--- config.mk ---
export PLATFORM = ihp-sg13g2
export DESIGN_NAME = propplug_tx
export DESIGN_NICKNAME = d
export VERILOG_FILES = /design/src/rtl/propplug_tx.sv
export SDC_FILE = /design/constraint.sdc
export NUM_CORES = 1
export LEC_CHECK = 0
export BUFFER_PORTS_ARGS = -buffer_cell sg13g2_buf_2
export CAP_MARGIN = 20
export CORE_ASPECT_RATIO = 0.5
export CORE_MARGIN = 18
export CORE_UTILIZATION = 55
export CTS_BUF_LIST = sg13g2_buf_4 sg13g2_buf_8
export CTS_CLUSTER_SIZE = 5
export DETAILED_ROUTE_END_ITERATION = 16
export HOLD_SLACK_MARGIN = 0.1
export PLACE_DENSITY = 0.79
export SLEW_MARGIN = 25
export SYNTH_ARGS = -nofsm -noshare
export SYNTH_HDL_FRONTEND = slang
export SYNTH_SLANG_ARGS = --single-unit
--- constraint.sdc ---
create_clock -name clock_160 -period 1.6 [get_ports clock_160]
set_input_delay 0.32 -clock clock_160 [delete_from_list [all_inputs] [get_ports clock_160]]
set_output_delay 0.32 -clock clock_160 [all_outputs]
set_load 0.02 [all_outputs]
--- src/rtl/propplug_tx.sv ---
// Host-side Prop Plug transmitter: byte FIFO feeding an 8N1 serial line, plus the
// reset-pulse/hold sequencer that drives the Propeller's active-low reset input.
module propplug_tx #(
  parameter int CLKDIV   = 1389,
  parameter int FIFO_AW  = 3,
  parameter int RES_LOW  = 1600,
  parameter int RES_WAIT = 16000000
) (
  input  logic               clock_160,
  input  logic               reset,
  input  logic [7:0]         tx_data,
  input  logic               tx_valid,
  output logic               tx_ready,
  input  logic               prop_reset_req,
  output logic               resn_out,
  output logic               txd,
  output logic               busy,
  output logic [FIFO_AW:0]   fifo_count
);

  localparam int DEPTH = 1 << FIFO_AW;
  localparam int BW    = $clog2(CLKDIV);
  localparam int RMAX  = (RES_LOW > RES_WAIT) ? RES_LOW : RES_WAIT;
  localparam int RW    = (RMAX > 1) ? $clog2(RMAX) : 1;

  localparam logic [BW-1:0]    BIT_LAST  = BW'(CLKDIV - 1);
  localparam logic [RW-1:0]    LOW_LAST  = RW'(RES_LOW - 1);
  localparam logic [RW-1:0]    WAIT_LAST = RW'(RES_WAIT - 1);
  localparam logic [FIFO_AW:0] PTR_ONE   = (FIFO_AW + 1)'(1);

  typedef enum logic [2:0] {
    ST_IDLE, ST_RES_PULSE, ST_RES_HOLD, ST_START, ST_DATA, ST_STOP
  } state_t;

  state_t             state_reg;
  logic [7:0]         mem [0:DEPTH-1];
  logic [FIFO_AW:0]   wr_ptr_reg;
  logic [FIFO_AW:0]   rd_ptr_reg;
  logic [FIFO_AW:0]   count_reg;
  logic [7:0]         shift_reg;
  logic [BW-1:0]      bit_cnt_reg;
  logic [2:0]         bit_idx_reg;
  logic [RW-1:0]      res_cnt_reg;
  logic               txd_reg;
  logic               resn_reg;

  logic fifo_empty;
  logic fifo_full;
  logic bit_end;
  logic push;
  logic pop;

  // Extra pointer MSB distinguishes full from empty when the low bits match.
  assign fifo_empty = (wr_ptr_reg == rd_ptr_reg);
  assign fifo_full  = (wr_ptr_reg[FIFO_AW] != rd_ptr_reg[FIFO_AW]) &&
                      (wr_ptr_reg[FIFO_AW-1:0] == rd_ptr_reg[FIFO_AW-1:0]);
  assign bit_end    = (bit_cnt_reg == BIT_LAST);

  assign tx_ready   = !fifo_full && (state_reg != ST_RES_PULSE);
  assign busy       = (state_reg != ST_IDLE) || !fifo_empty;
  assign txd        = txd_reg;
  assign resn_out   = resn_reg;
  assign fifo_count = count_reg;

  // A push coinciding with a reset request is dropped along with the flushed queue.
  assign push = tx_valid && tx_ready && !prop_reset_req;
  assign pop  = !fifo_empty && !prop_reset_req &&
                ((state_reg == ST_IDLE) || (state_reg == ST_STOP && bit_end));

  always_ff @(posedge clock_160) begin
    if (push) begin
      mem[wr_ptr_reg[FIFO_AW-1:0]] <= tx_data;
    end
  end

  always_ff @(posedge clock_160) begin
    if (reset) begin
      state_reg   <= ST_IDLE;
      wr_ptr_reg  <= '0;
      rd_ptr_reg  <= '0;
      count_reg   <= '0;
      shift_reg   <= '0;
      bit_cnt_reg <= '0;
      bit_idx_reg <= '0;
      res_cnt_reg <= '0;
      txd_reg     <= 1'b1;
      resn_reg    <= 1'b1;
    end else if (prop_reset_req) begin
      state_reg   <= ST_RES_PULSE;
      wr_ptr_reg  <= '0;
      rd_ptr_reg  <= '0;
      count_reg   <= '0;
      bit_cnt_reg <= '0;
      bit_idx_reg <= '0;
      res_cnt_reg <= '0;
      txd_reg     <= 1'b1;
      resn_reg    <= 1'b0;
    end else begin
      if (push) wr_ptr_reg <= wr_ptr_reg + PTR_ONE;
      if (pop)  rd_ptr_reg <= rd_ptr_reg + PTR_ONE;
      if (push && !pop)      count_reg <= count_reg + PTR_ONE;
      else if (pop && !push) count_reg <= count_reg - PTR_ONE;

      case (state_reg)
        ST_IDLE: begin
          if (pop) begin
            shift_reg   <= mem[rd_ptr_reg[FIFO_AW-1:0]];
            bit_cnt_reg <= '0;
            txd_reg     <= 1'b0;
            state_reg   <= ST_START;
          end
        end
        ST_RES_PULSE: begin
          if (res_cnt_reg == LOW_LAST) begin
            res_cnt_reg <= '0;
            resn_reg    <= 1'b1;
            state_reg   <= ST_RES_HOLD;
          end else begin
            res_cnt_reg <= res_cnt_reg + RW'(1);
          end
        end
        ST_RES_HOLD: begin
          if (res_cnt_reg == WAIT_LAST) begin
            res_cnt_reg <= '0;
            state_reg   <= ST_IDLE;
          end else begin
            res_cnt_reg <= res_cnt_reg + RW'(1);
          end
        end
        ST_START: begin
          if (bit_end) begin
            bit_cnt_reg <= '0;
            bit_idx_reg <= '0;
            txd_reg     <= shift_reg[0];
            shift_reg   <= {1'b0, shift_reg[7:1]};
            state_reg   <= ST_DATA;
          end else begin
            bit_cnt_reg <= bit_cnt_reg + BW'(1);
          end
        end
        ST_DATA: begin
          if (bit_end) begin
            bit_cnt_reg <= '0;
            if (bit_idx_reg == 3'd7) begin
              txd_reg   <= 1'b1;
              state_reg <= ST_STOP;
            end else begin
              bit_idx_reg <= bit_idx_reg + 3'd1;
              txd_reg     <= shift_reg[0];
              shift_reg   <= {1'b0, shift_reg[7:1]};
            end
          end else begin
            bit_cnt_reg <= bit_cnt_reg + BW'(1);
          end
        end
        ST_STOP: begin
          if (bit_end) begin
            bit_cnt_reg <= '0;
            // Chain straight into the next start bit so frames stay gap-free.
            if (pop) begin
              shift_reg <= mem[rd_ptr_reg[FIFO_AW-1:0]];
              txd_reg   <= 1'b0;
              state_reg <= ST_START;
            end else begin
              state_reg <= ST_IDLE;
            end
          end else begin
            bit_cnt_reg <= bit_cnt_reg + BW'(1);
          end
        end
        default: state_reg <= ST_IDLE;
      endcase
    end
  end

endmodule

--- ihp-sg13g2_excerpts/config.mk ---
# Some lines of ihp-sg13g2/config.mk
# The design's config.mk overrides what is set with ?=.
export DONT_USE_CELLS += \
sg13g2_lgcp_1 \
sg13g2_sighold \
sg13g2_slgcp_1 \
sg13g2_dfrbp_2
export IO_PLACER_V ?= Metal2
export IO_PLACER_H ?= Metal3
export CORE_MARGIN ?= 17.5
export PLACE_DENSITY ?= 0.65
export MIN_ROUTING_LAYER    ?= Metal2
export MAX_ROUTING_LAYER    ?= Metal5
--- ihp-sg13g2_excerpts/tech.lef ---
# Some lines of ihp-sg13g2/lef/sg13g2_tech.lef
LAYER Metal1
  TYPE ROUTING ;
  DIRECTION HORIZONTAL ;
  PITCH 0.42 ;
  WIDTH 0.16 ;
END Metal1
LAYER Metal2
  TYPE ROUTING ;
  DIRECTION VERTICAL ;
  PITCH 0.48 ;
  WIDTH 0.20 ;
END Metal2
LAYER Metal3
  TYPE ROUTING ;
  DIRECTION HORIZONTAL ;
  PITCH 0.42 ;
  WIDTH 0.20 ;
END Metal3
LAYER Metal4
  TYPE ROUTING ;
  DIRECTION VERTICAL ;
  PITCH 0.48 ;
  WIDTH 0.20 ;
END Metal4
LAYER Metal5
  TYPE ROUTING ;
  DIRECTION HORIZONTAL ;
  PITCH 0.42 ;
  WIDTH 0.20 ;
END Metal5
# Some lines of ihp-sg13g2/lef/sg13g2_stdcell.lef
SITE CoreSite
  CLASS CORE ;
  SIZE 0.48 BY 3.78 ;
END CoreSite
--- ihp-sg13g2_excerpts/setRC.tcl ---
# Some lines of ihp-sg13g2/setRC.tcl
# kohm/um and pF/um, for estimates until the routed wires are extracted.
set_layer_rc -layer Metal2 -resistance 2.53519E-03 -capacitance 1.69121E-04
set_layer_rc -layer Metal3 -resistance 1.54329E-03 -capacitance 1.82832E-04
set_layer_rc -layer Metal4 -resistance 6.31424E-04 -capacitance 1.66454E-04
set_layer_rc -layer Metal5 -resistance 6.84051E-04 -capacitance 8.57431E-05
set_wire_rc -signal -resistance 2.07259E-03 -capacitance 1.73072E-04
set_wire_rc -clock -resistance 2.48603E-03 -capacitance 1.44812E-04
--- ihp-sg13g2_excerpts/cells.lib ---
/* An excerpt, not the whole library; the values are those that the flow read. It holds, for a
   selection of cell families, the type with the most total area after synthesis (run 1). It also
   covers part of the worst setup path after layout (run 1). Some of that path's arcs have their
   delay table, with only the index points near the path's slews and loads. Other cells, attributes
   and tables are omitted. */
/* ihp-sg13g2/lib/sg13g2_stdcell_typ_1p20V_25C.lib */
library (sg13g2_stdcell_typ_1p20V_25C) {
  delay_model : table_lookup;
  capacitive_load_unit (1,pf);
  leakage_power_unit : "1pW";
  time_unit : "1ns";
  voltage_unit : "1V";
  nom_temperature : 25;
  nom_voltage : 1.2;
  operating_conditions (sg13g2_stdcell_typ_1p20V_25C) {
    process : 1;
    temperature : 25;
    voltage : 1.2;
  }
  lu_table_template (TIMING_DELAY_7x7ds1) {
    variable_1 : input_net_transition;
    variable_2 : total_output_net_capacitance;
  }
  cell (sg13g2_a21oi_1) {
    area : 9.072;
    pin (Y) {
      direction : "output";
      function : "!((A1*A2)+B1)";
      timing () {
        related_pin : "A1";
        timing_sense : negative_unate;
        timing_type : combinational;
        cell_rise (TIMING_DELAY_7x7ds1) {
          index_1 ("0.0186, 0.0966");
          index_2 ("0.001, 0.0234, 0.039");
          values ( \
            "0.0469102, 0.178703, 0.268736", \
            "0.0726478, 0.211162, 0.301619" \
          );
        }
      }
    }
    pin (A1) {
      direction : "input";
      capacitance : 0.00301392;
      rise_capacitance : 0.00298592;
      fall_capacitance : 0.00304192;
    }
    pin (A2) {
      direction : "input";
      capacitance : 0.00304949;
      rise_capacitance : 0.00309582;
      fall_capacitance : 0.00300316;
    }
    pin (B1) {
      direction : "input";
      capacitance : 0.00287829;
      rise_capacitance : 0.0029488;
      fall_capacitance : 0.00280779;
    }
  }
  cell (sg13g2_and3_1) {
    area : 12.7008;
    pin (X) {
      direction : "output";
      function : "(A*B*C)";
      timing () {
        related_pin : "C";
        timing_sense : positive_unate;
        timing_type : combinational;
        cell_rise (TIMING_DELAY_7x7ds1) {
          index_1 ("0.174, 0.3294, 0.6408");
          index_2 ("0.001, 0.0234");
          values ( \
            "0.152779, 0.230248", \
            "0.18448, 0.264937", \
            "0.230182, 0.31692" \
          );
        }
      }
    }
    pin (A) {
      direction : "input";
      capacitance : 0.00253572;
      rise_capacitance : 0.0025286;
      fall_capacitance : 0.00254283;
    }
    pin (B) {
      direction : "input";
      capacitance : 0.00251441;
      rise_capacitance : 0.00255653;
      fall_capacitance : 0.00247229;
    }
    pin (C) {
      direction : "input";
      capacitance : 0.00252248;
      rise_capacitance : 0.00257661;
      fall_capacitance : 0.00246835;
    }
  }
  cell (sg13g2_buf_1) {
    area : 7.2576;
    cell_leakage_power : 110.317;
    pin (X) {
      direction : "output";
      function : "A";
    }
    pin (A) {
      direction : "input";
      capacitance : 0.00226339;
      rise_capacitance : 0.00229273;
      fall_capacitance : 0.00223405;
    }
  }
  cell (sg13g2_buf_2) {
    area : 9.072;
    pin (X) {
      direction : "output";
      function : "A";
      timing () {
        related_pin : "A";
        timing_sense : positive_unate;
        timing_type : combinational;
        cell_fall (TIMING_DELAY_7x7ds1) {
          index_1 ("0.0186, 0.0966, 0.174");
          index_2 ("0.001, 0.0468, 0.078");
          values ( \
            "0.0610477, 0.122568, 0.157706", \
            "0.0973287, 0.160149, 0.195372", \
            "0.121182, 0.185907, 0.221283" \
          );
        }
      }
    }
    pin (A) {
      direction : "input";
      capacitance : 0.00261926;
      rise_capacitance : 0.002663;
      fall_capacitance : 0.00257552;
    }
  }
  cell (sg13g2_dfrbpq_1) {
    area : 48.9888;
    cell_leakage_power : 510.516;
    pin (Q) {
      direction : "output";
      function : "IQ";
    }
    pin (CLK) {
      direction : "input";
      capacitance : 0.00276968;
      rise_capacitance : 0.00296935;
      fall_capacitance : 0.00253673;
    }
    pin (D) {
      direction : "input";
      capacitance : 0.00141962;
      rise_capacitance : 0.00140953;
      fall_capacitance : 0.00142972;
    }
    pin (RESET_B) {
      direction : "input";
      capacitance : 0.00508666;
      rise_capacitance : 0.00509659;
      fall_capacitance : 0.00507838;
    }
    ff (IQ,IQN) {
      clear : "RESET_B'";
      clocked_on : "CLK";
      next_state : "D";
    }
  }
  cell (sg13g2_mux2_1) {
    area : 18.144;
    cell_leakage_power : 246.339;
    pin (X) {
      direction : "output";
      function : "(!S*A0)+(S*A1)";
    }
    pin (A0) {
      direction : "input";
      capacitance : 0.00278055;
      rise_capacitance : 0.00282301;
      fall_capacitance : 0.00273808;
    }
    pin (A1) {
      direction : "input";
      capacitance : 0.00288461;
      rise_capacitance : 0.0029269;
      fall_capacitance : 0.00284232;
    }
    pin (S) {
      direction : "input";
      capacitance : 0.00505031;
      rise_capacitance : 0.00509659;
      fall_capacitance : 0.00500403;
    }
  }
  cell (sg13g2_nor2_1) {
    area : 7.2576;
    cell_leakage_power : 82.9235;
    pin (Y) {
      direction : "output";
      function : "!(A+B)";
    }
    pin (A) {
      direction : "input";
      capacitance : 0.00304068;
      rise_capacitance : 0.00301218;
      fall_capacitance : 0.00306918;
    }
    pin (B) {
      direction : "input";
      capacitance : 0.00291906;
      rise_capacitance : 0.00299277;
      fall_capacitance : 0.00284534;
    }
  }
  cell (sg13g2_nor3_1) {
    area : 9.072;
    pin (Y) {
      direction : "output";
      function : "!(A+B+C)";
      timing () {
        related_pin : "A";
        timing_sense : negative_unate;
        timing_type : combinational;
        cell_rise (TIMING_DELAY_7x7ds1) {
          index_1 ("0.0186, 0.0966");
          index_2 ("0.001, 0.0234");
          values ( \
            "0.0767666, 0.275602", \
            "0.10234, 0.302984" \
          );
        }
      }
    }
    pin (A) {
      direction : "input";
      capacitance : 0.00301098;
      rise_capacitance : 0.00297013;
      fall_capacitance : 0.00305182;
    }
    pin (B) {
      direction : "input";
      capacitance : 0.00302226;
      rise_capacitance : 0.00301265;
      fall_capacitance : 0.00303188;
    }
    pin (C) {
      direction : "input";
      capacitance : 0.00289876;
      rise_capacitance : 0.00297618;
      fall_capacitance : 0.00282134;
    }
  }
  cell (sg13g2_or4_1) {
    area : 14.5152;
    pin (X) {
      direction : "output";
      function : "(A+B+C+D)";
      timing () {
        related_pin : "A";
        timing_sense : positive_unate;
        timing_type : combinational;
        cell_fall (TIMING_DELAY_7x7ds1) {
          index_1 ("0.0186, 0.0966");
          index_2 ("0.001, 0.0234, 0.039");
          values ( \
            "0.186325, 0.273292, 0.314355", \
            "0.21251, 0.299456, 0.341238" \
          );
        }
      }
    }
    pin (A) {
      direction : "input";
      capacitance : 0.00258785;
      rise_capacitance : 0.00260102;
      fall_capacitance : 0.00257468;
    }
    pin (B) {
      direction : "input";
      capacitance : 0.00249715;
      rise_capacitance : 0.00253225;
      fall_capacitance : 0.00246206;
    }
    pin (C) {
      direction : "input";
      capacitance : 0.00246439;
      rise_capacitance : 0.00251537;
      fall_capacitance : 0.00241342;
    }
    pin (D) {
      direction : "input";
      capacitance : 0.00238229;
      rise_capacitance : 0.00248657;
      fall_capacitance : 0.00227801;
    }
  }
  cell (sg13g2_xor2_1) {
    area : 14.5152;
    cell_leakage_power : 184.817;
    pin (X) {
      direction : "output";
      function : "(A^B)";
    }
    pin (A) {
      direction : "input";
      capacitance : 0.00574527;
      rise_capacitance : 0.00581365;
      fall_capacitance : 0.00567688;
    }
    pin (B) {
      direction : "input";
      capacitance : 0.00513561;
      rise_capacitance : 0.00521677;
      fall_capacitance : 0.00505445;
    }
  }
}
Cells and area after synthesis (run 1), for the excerpt's cell types
Instances and area: dfrbpq_1 (number 130, area 6368.5 um2); mux2_1 (number 75, area 1360.8 um2); nor2_1 (number 69, area 500.8 um2); xor2_1 (number 26, area 377.4 um2); buf_1 (number 36, area 261.3 um2); a21oi_1 (number 23, area 208.7 um2); buf_2 (number 18, area 163.3 um2); or4_1 (number 9, area 130.6 um2); nor3_1 (number 12, area 108.9 um2); and3_1 (number 5, area 63.5 um2); other types (23) (number 209, area 2618.2 um2); all cells (number 612, area 12161.9 um2).

Cell delays on the worst setup path of the routed design (run 1)
Loads are pin plus wire capacitance. Wire resistance can move a delay away from a plain table lookup.

Path type: register -> register. Clock arrival at the launching flip-flop: 0.2941 ns.

Arcs: dfrbpq_1 (pins CLK to Q, transitions rise to fall, input wire delay 0.0000 ns, input slew 0.0216 ns, load capacitance 0.0215 pF, cell delay 0.2056 ns); nor3_1 (pins A to Y, transitions fall to rise, input wire delay 0.0002 ns, input slew 0.0734 ns, load capacitance 0.0128 pF, cell delay 0.2000 ns); and3_1 (pins C to X, transitions rise to rise, input wire delay 0.0001 ns, input slew 0.1924 ns, load capacitance 0.0138 pF, cell delay 0.2010 ns); and4_1 (pins C to X, transitions rise to rise, input wire delay 0.0002 ns, input slew 0.0737 ns, load capacitance 0.0041 pF, cell delay 0.1672 ns); a221oi_1 (pins A2 to Y, transitions rise to fall, input wire delay 0.0000 ns, input slew 0.0433 ns, load capacitance 0.0050 pF, cell delay 0.0837 ns); buf_2 (pins A to X, transitions fall to fall, input wire delay 0.0000 ns, input slew 0.0860 ns, load capacitance 0.0242 pF, cell delay 0.1236 ns); buf_2 (pins A to X, transitions fall to fall, input wire delay 0.0008 ns, input slew 0.0502 ns, load capacitance 0.0336 pF, cell delay 0.1196 ns); or4_1 (pins A to X, transitions fall to fall, input wire delay 0.0002 ns, input slew 0.0637 ns, load capacitance 0.0067 pF, cell delay 0.2237 ns); a21oi_1 (pins A1 to Y, transitions fall to rise, input wire delay 0.0001 ns, input slew 0.0523 ns, load capacitance 0.0026 pF, cell delay 0.0679 ns).

Data arrival time: 1.6881 ns. Required time: 1.7672 ns. Slack: 0.0791 ns.

==> results of run 1 <==
-- metal layers --
layer   global-route usage, %  vias up  routed length (µm)
Metal3                   11.4       88                7980
Metal1                      -     2527                   -
Metal2                   20.1     2103               10700
Metal5                      0        -                  43
Metal4                 0.0780        2                 476
-- power breakdown --
group | internal (mW) | switching, mW
Sequential | 4.56 | 0.0481
Clock | 2.24 | 1.06
Combinational | 0.188 | 0.197
Total | 6.99 | 1.31
-- cell type report --
class	count	area share (%)
Sequential cell	130	44.2
Multi-Input combinational cell	412	36.4
Clock buffer	49	8.02
Tie cell	130	6.55
Timing Repair Buffer	70	4.31
Inverter	12	0.453
Clock inverter	2	0.0756
-- Yosys cell counts, types with 2 or more instances --
cell,instances
a21o_1,10
a21oi_1,23
a221oi_1,6
and2_1,11
and3_1,5
and4_1,8
buf_1,36
buf_2,18
buf_8,2
dfrbpq_1,130
inv_1,12
mux2_1,75
mux4_1,16
nand2_1,20
nand2b_1,11
nand3_1,22
nand3b_1,2
nand4_1,16
nor2_1,69
nor2b_1,6
nor3_1,12
nor4_1,7
nor4_2,2
o21ai_1,27
or2_1,6
or3_1,3
or4_1,9
xnor2_1,18
xor2_1,26
-- worst max-delay path by stage --
stage / to / slack [ns]
2_1_floorplan: shift_reg[6]$_SDFFE_PP0P_ / 0.15
3_3_place_gp: shift_reg[4]$_SDFFE_PP0P_ / 0.10
3_5_place_dp: shift_reg[4]$_SDFFE_PP0P_ / 0.09
4_1_cts: busy / 0.003
5_1_grt: mem[0][4]$_DFFE_PP_ / -0.01
6_report: shift_reg[4]$_SDFFE_PP0P_ / 0.08
-- per-stage QoR --
stage,cells,worst slack [ns]
floorplan,741,0.147
global placement,749,0.103
detailed placement,749,0.0927
CTS,800,0.00295
global route,805,-0.0129
finish,805,0.0791
-- cell families after synthesis --
logic type                synth area share [%]
xor gates and xnor gates                  5.25
other                                   0.0597
DFF                                       52.4
AOI/OAI and AO/OA                         5.49
and+or+nand+nor                           16.1
buffers and inverters                     4.54
muxes                                     16.2
-- critical path, cell delays in order, from the launching register on --
cell	delay [ns]
dfrbpq_1	0.21
nor3_1	0.20
and3_1	0.20
and4_1	0.17
a221oi_1	0.08
buf_2	0.12
buf_2	0.12
or4_1	0.22
a21oi_1	0.07
-- timing repair --
action / in CTS / in global routing
pin swaps: 1 / 3
gates resized for setup: 1 / 5
setup endpoints to repair: 1 / 20
setup buffers: 0 / 5
==> impl_metrics.py, run 1 <==
metrics = {
    "worst_setup_path": {
        "end_kind": "register",
        "r2r-start": "bit_cnt_reg[0]$_SDFFE_PP0P_",
        "rrSetupSlack_ns": 0.08,
        "rr_endpoint": "shift_reg[4]$_SDFFE_PP0P_",
        "cp.required_ns": 1.77,
        "r2r_cells": 8,
        "path_max_fanout": 8,
        "critPathLaunchType": "register",
        "crit_type": "register to register",
        "worstPathArrival_ns": 1.69,
        "crit_start": "bit_cnt_reg[0]$_SDFFE_PP0P_",
    },
    "sta": {
        "tns_ns": 0,
        "fin_worst_hold_slack_ns": 0.200,
        "drv_slew": 0,
        "maxSlewHeadroom_pct": 89.5,
        "max_freq_mhz": 657,
        "drv_fanout": 1,
        "tightest_slew_ns": 0.264,
        "timing.final.crit_share_pct": 95.1,
        "final.setup_skew_ns": 0.00594,
        "final-hold-violation-count": 0,
        "fin_crit_ns": 1.52,
        "setup_violations": 0,
    },
    "logic_synthesis": {
        "syn-cell-area_mm2": 0.0122,
        "yosysUniqueCellTypes": 33,
        "syn_inst": 612,
        "yosys_most_used_dff": "dfrbpq_1",
        "synth.area.top_cells": "dfrbpq_1 52%, mux2_1 11%, mux4_1 5.0%",
        "synth_top_cell_area_share_pct": 52.4,
        "ys_ff_latch": 130,
        "yosysWarnings": 1,
        "syn_area_per_cell_um2": 19.9,
        "yosysTopAreaCell": "dfrbpq_1",
        "seq_area_frac_synth_pct": 52.4,
    },
    "routing": {
        "drt_wl_total_um": 19200,
        "num_vias": 4720,
        "routed_via_density": 5.86,
        "drc": 0,
        "drt_first_pass_iters": 4,
        "ant_nets": 0,
        "wl_per_cell_um": 23.8,
        "drt_iter0_drc": 274,
    },
    "cells_and_area": {
        "final_nets": 817,
        "n_fill_cell": 979,
        "diodes": 0,
        "largest_reg_flops": 64,
        "seq_area_mm2": 0.00637,
        "area_growth_pct": 18.5,
        "drive_above_1_share_pct": 11.1,
        "fin_util_pct": 67.3,
        "final_cell_mix": "130 x dfrbpq_1, 130 x tiehi, 75 x mux2_1",
        "multi_input_area_mm2": 0.00524,
        "postLayoutCellArea_mm2": 0.0144,
    },
    "global_route": {
        "groute.usage.overall_pct": 7.60,
        "grt_overflow_total": 0,
        "grt_max_degree": 17,
        "antenna_found_initial": 0,
        "grt_pass1_wl_um": 31300,
        "grt_pass1_vias": 4882,
    },
    "floorplan": {
        "die_area_mm2": 0.0348,
        "start_util_pct": 56.8,
        "die_h_um": 141,
        "n_tap_cell": 0,
        "fp.coreArea_mm2": 0.0214,
        "io_pins": 20,
        "rows": 27,
        "die_w_um": 246,
    },
    "power": {
        "cellPowerDensity_mw_per_mm2": 576,
        "irDropWorstVdd_mv": 8.91,
        "p_leak_nw": 526,
        "power_mw": 8.30,
    },
    "clocking": {
        "tritoncts": "done",
        "clockRootBuffer": "buf_8",
        "postCtsHoldBufs": 0,
        "clk_pin_slew_ns": 0.03,
        "cts_max_level": 5,
        "clkSinkCount": 130,
        "cts_buffer_depth": 3,
        "cts_made_buffers": 49,
        "clkLatencyLatePin_ns": 0.30,
    },
    "place": {
        "portBuffers": 19,
        "routabilityCongestion": 0.450,
        "place_hpwl_um": 13700,
        "placed_cell_area_mm2": 0.0132,
    },
    "hold_path": {
        "whs_endpoint": "state_reg[0]$_SDFFE_PP0P_",
        "hp-class": "primary input to register",
        "hold_depth": 2,
        "hp-start": "reset",
    },
    "run": {
        "cap_violations": 0,
    },
    "run_status": {
        "violations": "fanout limit",
        "status": "finished, violations left",
    },
}
Note: power is estimated with default switching activity, not from simulation.
==> run 2, diff against run 1 <==
--- a/config.mk
+++ b/config.mk
@@ -10,7 +10,7 @@
 export CORE_ASPECT_RATIO = 0.5
 export CORE_MARGIN = 18
 export CORE_UTILIZATION = 55
-export CTS_BUF_LIST = sg13g2_buf_4 sg13g2_buf_8
+export CTS_BUF_LIST = sg13g2_buf_16
 export CTS_CLUSTER_SIZE = 5
 export DETAILED_ROUTE_END_ITERATION = 16
 export HOLD_SLACK_MARGIN = 0.1
@@ -19,3 +19,4 @@
 export SYNTH_ARGS = -nofsm -noshare
 export SYNTH_HDL_FRONTEND = slang
 export SYNTH_SLANG_ARGS = --single-unit
+export TNS_END_PERCENT = 5
==> impl_metrics.py, run 2 (synthesis gave the netlist of run 1 again) <==
metrics = {
    "global_route": {
        "grt_pass1_vias": 4996,
        "grt_overflow_total": 0,
        "groute.usage.overall_pct": 7.98,
        "antenna_found_initial": 0,
        "grt_pass1_wl_um": 32400,
        "grt_max_degree": 17,
    },
    "sta": {
        "setup_ws_ns": 0.0645,
        "fin_crit_ns": 1.54,
        "setup_violations": 0,
        "timing.final.crit_share_pct": 96.0,
        "tightest_slew_ns": 0.294,
        "drv_slew": 0,
        "tns_ns": 0,
        "final-hold-violation-count": 0,
        "max_freq_mhz": 651,
        "maxSlewHeadroom_pct": 88.3,
        "fin_worst_hold_slack_ns": 0.213,
        "drv_fanout": 1,
        "final.setup_skew_ns": 0.00785,
    },
    "routing": {
        "wl_per_cell_um": 25.0,
        "routed_via_density": 5.97,
        "drt_iter0_drc": 382,
        "drt_first_pass_iters": 4,
        "drt_wl_total_um": 20100,
        "drc": 0,
        "num_vias": 4813,
        "ant_nets": 0,
    },
    "worst_setup_path": {
        "rr_endpoint": "mem[0][3]$_DFFE_PP_",
        "end_kind": "register",
        "worstPathArrival_ns": 1.70,
        "crit_start": "rd_ptr_reg[0]$_SDFFE_PP0P_",
        "crit_chain": "xor2_1, nor4_2, or2_2, or2_1, nor4_1, buf_2, mux2_1",
        "critPathLaunchType": "register",
        "critPathMaxStageDelay_ns": 0.23,
        "rrSetupSlack_ns": 0.06,
        "cp.required_ns": 1.76,
        "cpMaxStageDelayCell": "dfrbpq_1",
        "path_max_fanout": 8,
        "worst-path-buf-inv": 1,
        "r2r-start": "rd_ptr_reg[0]$_SDFFE_PP0P_",
        "r2r_cells": 7,
        "cp_top_family": "simple AND/OR/NAND/NOR gates",
        "crit_type": "register to register",
    },
    "power": {
        "p_seq_share_pct": 42.4,
        "p_leak_nw": 496,
        "p_int_mw": 9.18,
        "switching_power_mw": 1.70,
        "swShare_pct": 15.6,
        "power_mw": 10.9,
        "irDropWorstVdd_mv": 5.44,
        "p_clk_share_pct": 54.0,
        "cellPowerDensity_mw_per_mm2": 702,
        "p_comb_share_pct": 3.6,
    },
    "run": {
        "cap_violations": 0,
    },
    "floorplan": {
        "rows": 27,
        "fp.coreArea_mm2": 0.0214,
        "start_util_pct": 56.8,
        "n_tap_cell": 0,
        "io_pins": 20,
        "die_w_um": 246,
        "die_area_mm2": 0.0348,
        "die_h_um": 141,
    },
    "cells_and_area": {
        "final_nets": 818,
        "area_growth_pct": 27.4,
        "final_cell_mix": "130 x dfrbpq_1, 130 x tiehi, 75 x mux2_1",
        "drive_above_1_share_pct": 11.5,
        "postLayoutCellArea_mm2": 0.0155,
        "fin_util_pct": 72.4,
        "fin_cells": 806,
        "largest_reg_flops": 64,
        "diodes": 0,
    },
    "place": {
        "post-place-ws_ns": 0.0927,
        "placed_cell_area_mm2": 0.0132,
        "place_inst": 749,
        "routabilityCongestion": 0.450,
        "portBuffers": 19,
        "place_hpwl_um": 13700,
    },
    "clocking": {
        "clkSinkCount": 130,
        "clkLatencyLatePin_ns": 0.29,
        "clk_pin_slew_ns": 0.02,
        "cts_buffer_depth": 3,
        "postCtsHoldBufs": 0,
        "cts_max_level": 5,
        "clockRootBuffer": "buf_16",
        "cts_made_buffers": 49,
        "tritoncts": "done",
    },
    "hold_path": {
        "hold_depth": 2,
        "whs_endpoint": "state_reg[0]$_SDFFE_PP0P_",
        "hp-class": "primary input to register",
        "hp-start": "reset",
    },
    "run_status": {
        "status": "finished, violations left",
        "violations": "fanout limit",
    },
}
-- run 2: cell types whose count changed in the layout (fill, tap and decap cells not counted), sizes merged --
cell,delta
buf,+1
-- run 2: worst max path at each step --
stage,cells after the start,slack [ns],endpoint
after floorplan,10,0.15,shift_reg[6]$_SDFFE_PP0P_
after global routing,7,-0.01,mem[0][5]$_DFFE_PP_
after detailed placement,7,0.09,shift_reg[4]$_SDFFE_PP0P_
after global placement,8,0.10,shift_reg[4]$_SDFFE_PP0P_
after CTS,7,0.02,mem[4][2]$_DFFE_PP_
final,7,0.06,mem[0][3]$_DFFE_PP_
-- run 2: worst register-to-register path, stage delays in order, from the launching register on --
cell      delay [ns]
dfrbpq_1        0.23
xor2_1          0.19
nor4_2          0.10
or2_2           0.21
or2_1           0.17
nor4_1          0.13
buf_2           0.20
mux2_1          0.19
-- run 2: power groups by stage --
stage | logic [mW] | registers, mW | clock network [mW]
final | 0.391 | 4.61 | 5.88
after global routing | 0.435 | 4.62 | 6.09
after CTS | 0.380 | 4.61 | 5.92
after detailed placement | 0.372 | 4.64 | 0
after global placement | 0.366 | 4.64 | 0
after floorplan | 0.298 | 4.62 | 0
-- run 2: area by class of cell --
type / count / area (µm²)
tie: 130 / 943
fill: 877 / 5910
clock inverter: 2 / 10.9
sequential: 130 / 6370
timing repair buffer: 71 / 624
inverter: 12 / 65.3
clock buffer: 49 / 2220
multi-input combinational: 412 / 5260
-- run 2: timing repair --
item	4_1_cts	5_1_grt
setup endpoints to repair	1	40
pin swaps	1	4
resized for setup	1	6
setup buffers	1	5
-- run 2: layer usage --
| metal | GRT usage (%) | routed length (µm) | up-vias |
|---|---|---|---|
| Metal1 | - | - | 2528 |
| Metal2 | 21.2 | 11200 | 2159 |
| Metal3 | 11.8 | 8130 | 126 |
| Metal4 | 0.234 | 765 | 0 |
| Metal5 | 0 | 0 | - |
==> run 3, diff against run 2 <==
--- a/config.mk
+++ b/config.mk
@@ -10,7 +10,7 @@
 export CORE_ASPECT_RATIO = 0.5
 export CORE_MARGIN = 18
 export CORE_UTILIZATION = 55
-export CTS_BUF_LIST = sg13g2_buf_16
+export CTS_BUF_LIST = sg13g2_buf_8
 export CTS_CLUSTER_SIZE = 5
 export DETAILED_ROUTE_END_ITERATION = 16
 export HOLD_SLACK_MARGIN = 0.1
==> constraint.sdc (replaced) <==
create_clock -name clock_160 -period 1.5 [get_ports clock_160]
set_input_delay 0.3 -clock clock_160 [delete_from_list [all_inputs] [get_ports clock_160]]
set_output_delay 0.3 -clock clock_160 [all_outputs]
set_load 0.02 [all_outputs]
==> impl_metrics.py, run 3 (synthesis gave the netlist of run 1 again) <==
metrics = {
    "sta": {
        "tightest_slew_ns": 0.300,
        "max_freq_mhz": 678,
        "tns_ns": 0,
        "fin_crit_ns": 1.47,
        "timing.final.crit_share_pct": 98.3,
        "drv_fanout": 1,
        "grt_setup_unrepaired": "yes",
        "final.setup_skew_ns": 0.00693,
        "drv_slew": 0,
        "setup_ws_ns": 0.0260,
        "final-hold-violation-count": 0,
        "maxSlewHeadroom_pct": 88.1,
        "setup_violations": 0,
    },
    "floorplan": {
        "n_tap_cell": 0,
        "die_area_mm2": 0.0348,
        "rows": 27,
        "io_pins": 20,
        "die_h_um": 141,
        "fp.coreArea_mm2": 0.0214,
        "die_w_um": 246,
        "start_util_pct": 56.8,
    },
    "worst_setup_path": {
        "cpMaxStageDelayCell": "a221oi_1",
        "end_kind": "register",
        "r2r_cells": 9,
        "path_max_fanout": 6,
        "worstPathArrival_ns": 1.64,
        "critPathMaxStageDelay_ns": 0.24,
        "crit_type": "register to register",
        "cp.required_ns": 1.66,
        "crit_chain": "xor2_1, nor4_2, buf_2, o21ai_1, a221oi_1, buf_8, buf_8, o21ai_1, a21oi_2",
        "critPathLaunchType": "register",
    },
    "run_status": {
        "status": "finished, violations left",
        "violations": "fanout limit",
    },
    "power": {
        "p_leak_nw": 515,
        "irDropWorstVdd_mv": 9.03,
        "cellPowerDensity_mw_per_mm2": 607,
        "power_mw": 8.92,
    },
    "cells_and_area": {
        "drive_above_1_share_pct": 14.4,
        "largest_reg_flops": 64,
        "final_nets": 832,
        "diodes": 0,
        "area_growth_pct": 20.8,
        "final_cell_mix": "130 x tiehi, 126 x dfrbpq_1, 75 x mux2_1",
        "mostFrequentLayoutCell": "tiehi",
        "n_fill_cell": 956,
    },
    "routing": {
        "ant_nets": 0,
        "drt_iter0_drc": 300,
        "wl_per_cell_um": 25.4,
        "drt_first_pass_iters": 5,
        "drc": 0,
        "drt_wl_total_um": 20900,
        "routed_via_density": 5.96,
        "num_vias": 4889,
    },
    "place": {
        "place_hpwl_um": 14300,
        "portBuffers": 19,
        "post-place-ws_ns": 0.00617,
        "routabilityCongestion": 0.459,
    },
    "global_route": {
        "groute.usage.overall_pct": 8.20,
        "grt_max_degree": 17,
        "antenna_found_initial": 0,
        "grt_overflow_total": 0,
        "grt_pass1_wl_um": 33500,
        "grt_pass1_vias": 5063,
    },
    "clocking": {
        "postCtsHoldBufs": 0,
        "clockRootBuffer": "buf_8",
        "clkSinkCount": 130,
        "tritoncts": "done",
        "cts_made_buffers": 49,
        "clk_pin_slew_ns": 0.02,
        "cts_max_level": 5,
        "clkLatencyLatePin_ns": 0.29,
        "cts_buffer_depth": 3,
    },
    "run": {
        "cap_violations": 0,
    },
    "hold_path": {
        "hp-class": "primary input to register",
        "hold_depth": 2,
    },
}
==> run 3: cell types whose count changed in the layout (fill, tap and decap cells not counted), moves of 2 or more <==
cell,delta
nor2b_2,+2
nor2b_1,-2
buf_2,+3
buf_8,+54
nor4_2,+2
buf_4,+3
dfrbpq_2,+4
buf_16,-49
dfrbpq_1,-4
buf_1,+3
nor4_1,-2
==> run 3: per-layer routing <==
| metal | GRT usage [%] | wire length (µm) | vias to the layer above |
|---|---|---|---|
| Metal3 | 12.3 | 8650 | 145 |
| Metal4 | 0.143 | 781 | 0 |
| Metal1 | - | - | 2552 |
| Metal5 | 0 | 0 | - |
| Metal2 | 21.6 | 11400 | 2192 |
==> run 3: final timing paths <==
check,start,endpoint,slack (ns)
setup reg to reg,rd_ptr_reg[1]$_SDFFE_PP0P_,shift_reg[1]$_SDFFE_PP0P_,0.03
setup / recovery,rd_ptr_reg[1]$_SDFFE_PP0P_,shift_reg[1]$_SDFFE_PP0P_,0.03
hold reg to reg,res_cnt_reg[9]$_SDFFE_PP0P_,res_cnt_reg[9]$_SDFFE_PP0P_,0.30
hold / removal,reset,state_reg[0]$_SDFFE_PP0P_,0.18
==> run 3: layout make-up <==
class	instances	area, µm²	area share (%)
Multi-Input combinational cell	412	5310	36.1
Clock inverter	2	10.9	0.0741
Clock buffer	49	1160	7.87
Timing Repair Buffer	85	835	5.68
Inverter	12	65.3	0.445
Tie cell	130	943	6.42
Sequential cell	130	6380	43.4
==> run 3: report_power, final <==
group | internal, mW | total [mW] | switching, mW
Clock | 2.39 | 3.55 | 1.17
Combinational | 0.210 | 0.440 | 0.230
Sequential | 4.86 | 4.92 | 0.0567
Total | 7.46 | 8.92 | 1.45
==> run 3: through the flow <==
step                hold WS (ns)  area (µm²)  util [%]  cells
CTS                        0.167       14600      68.0    816
global placement           0.292       13300      62.3    762
finish                     0.180       14700      68.6    820
floorplan                  0.269       13100         -    741
global route               0.169       14700      68.6    820
detailed placement         0.297       13300      62.3    762
==> run 3: repair_timing <==
| item | 4_1_cts | 5_1_grt |
|---|---|---|
| setup buffers | 3 | 4 |
| gates resized for setup | 7 | 24 |
| pin swaps | 1 | 22 |
| setup endpoints to repair | 11 | 80 |
==> run 3: worst max-delay path: cells and delay by family, from the launching register on <==
family          cells  cell delay (ns)
simple gates        1             0.21
compound gates      4             0.45
buf+inv             3             0.36
xor+xnor            1             0.13
flops               1             0.20
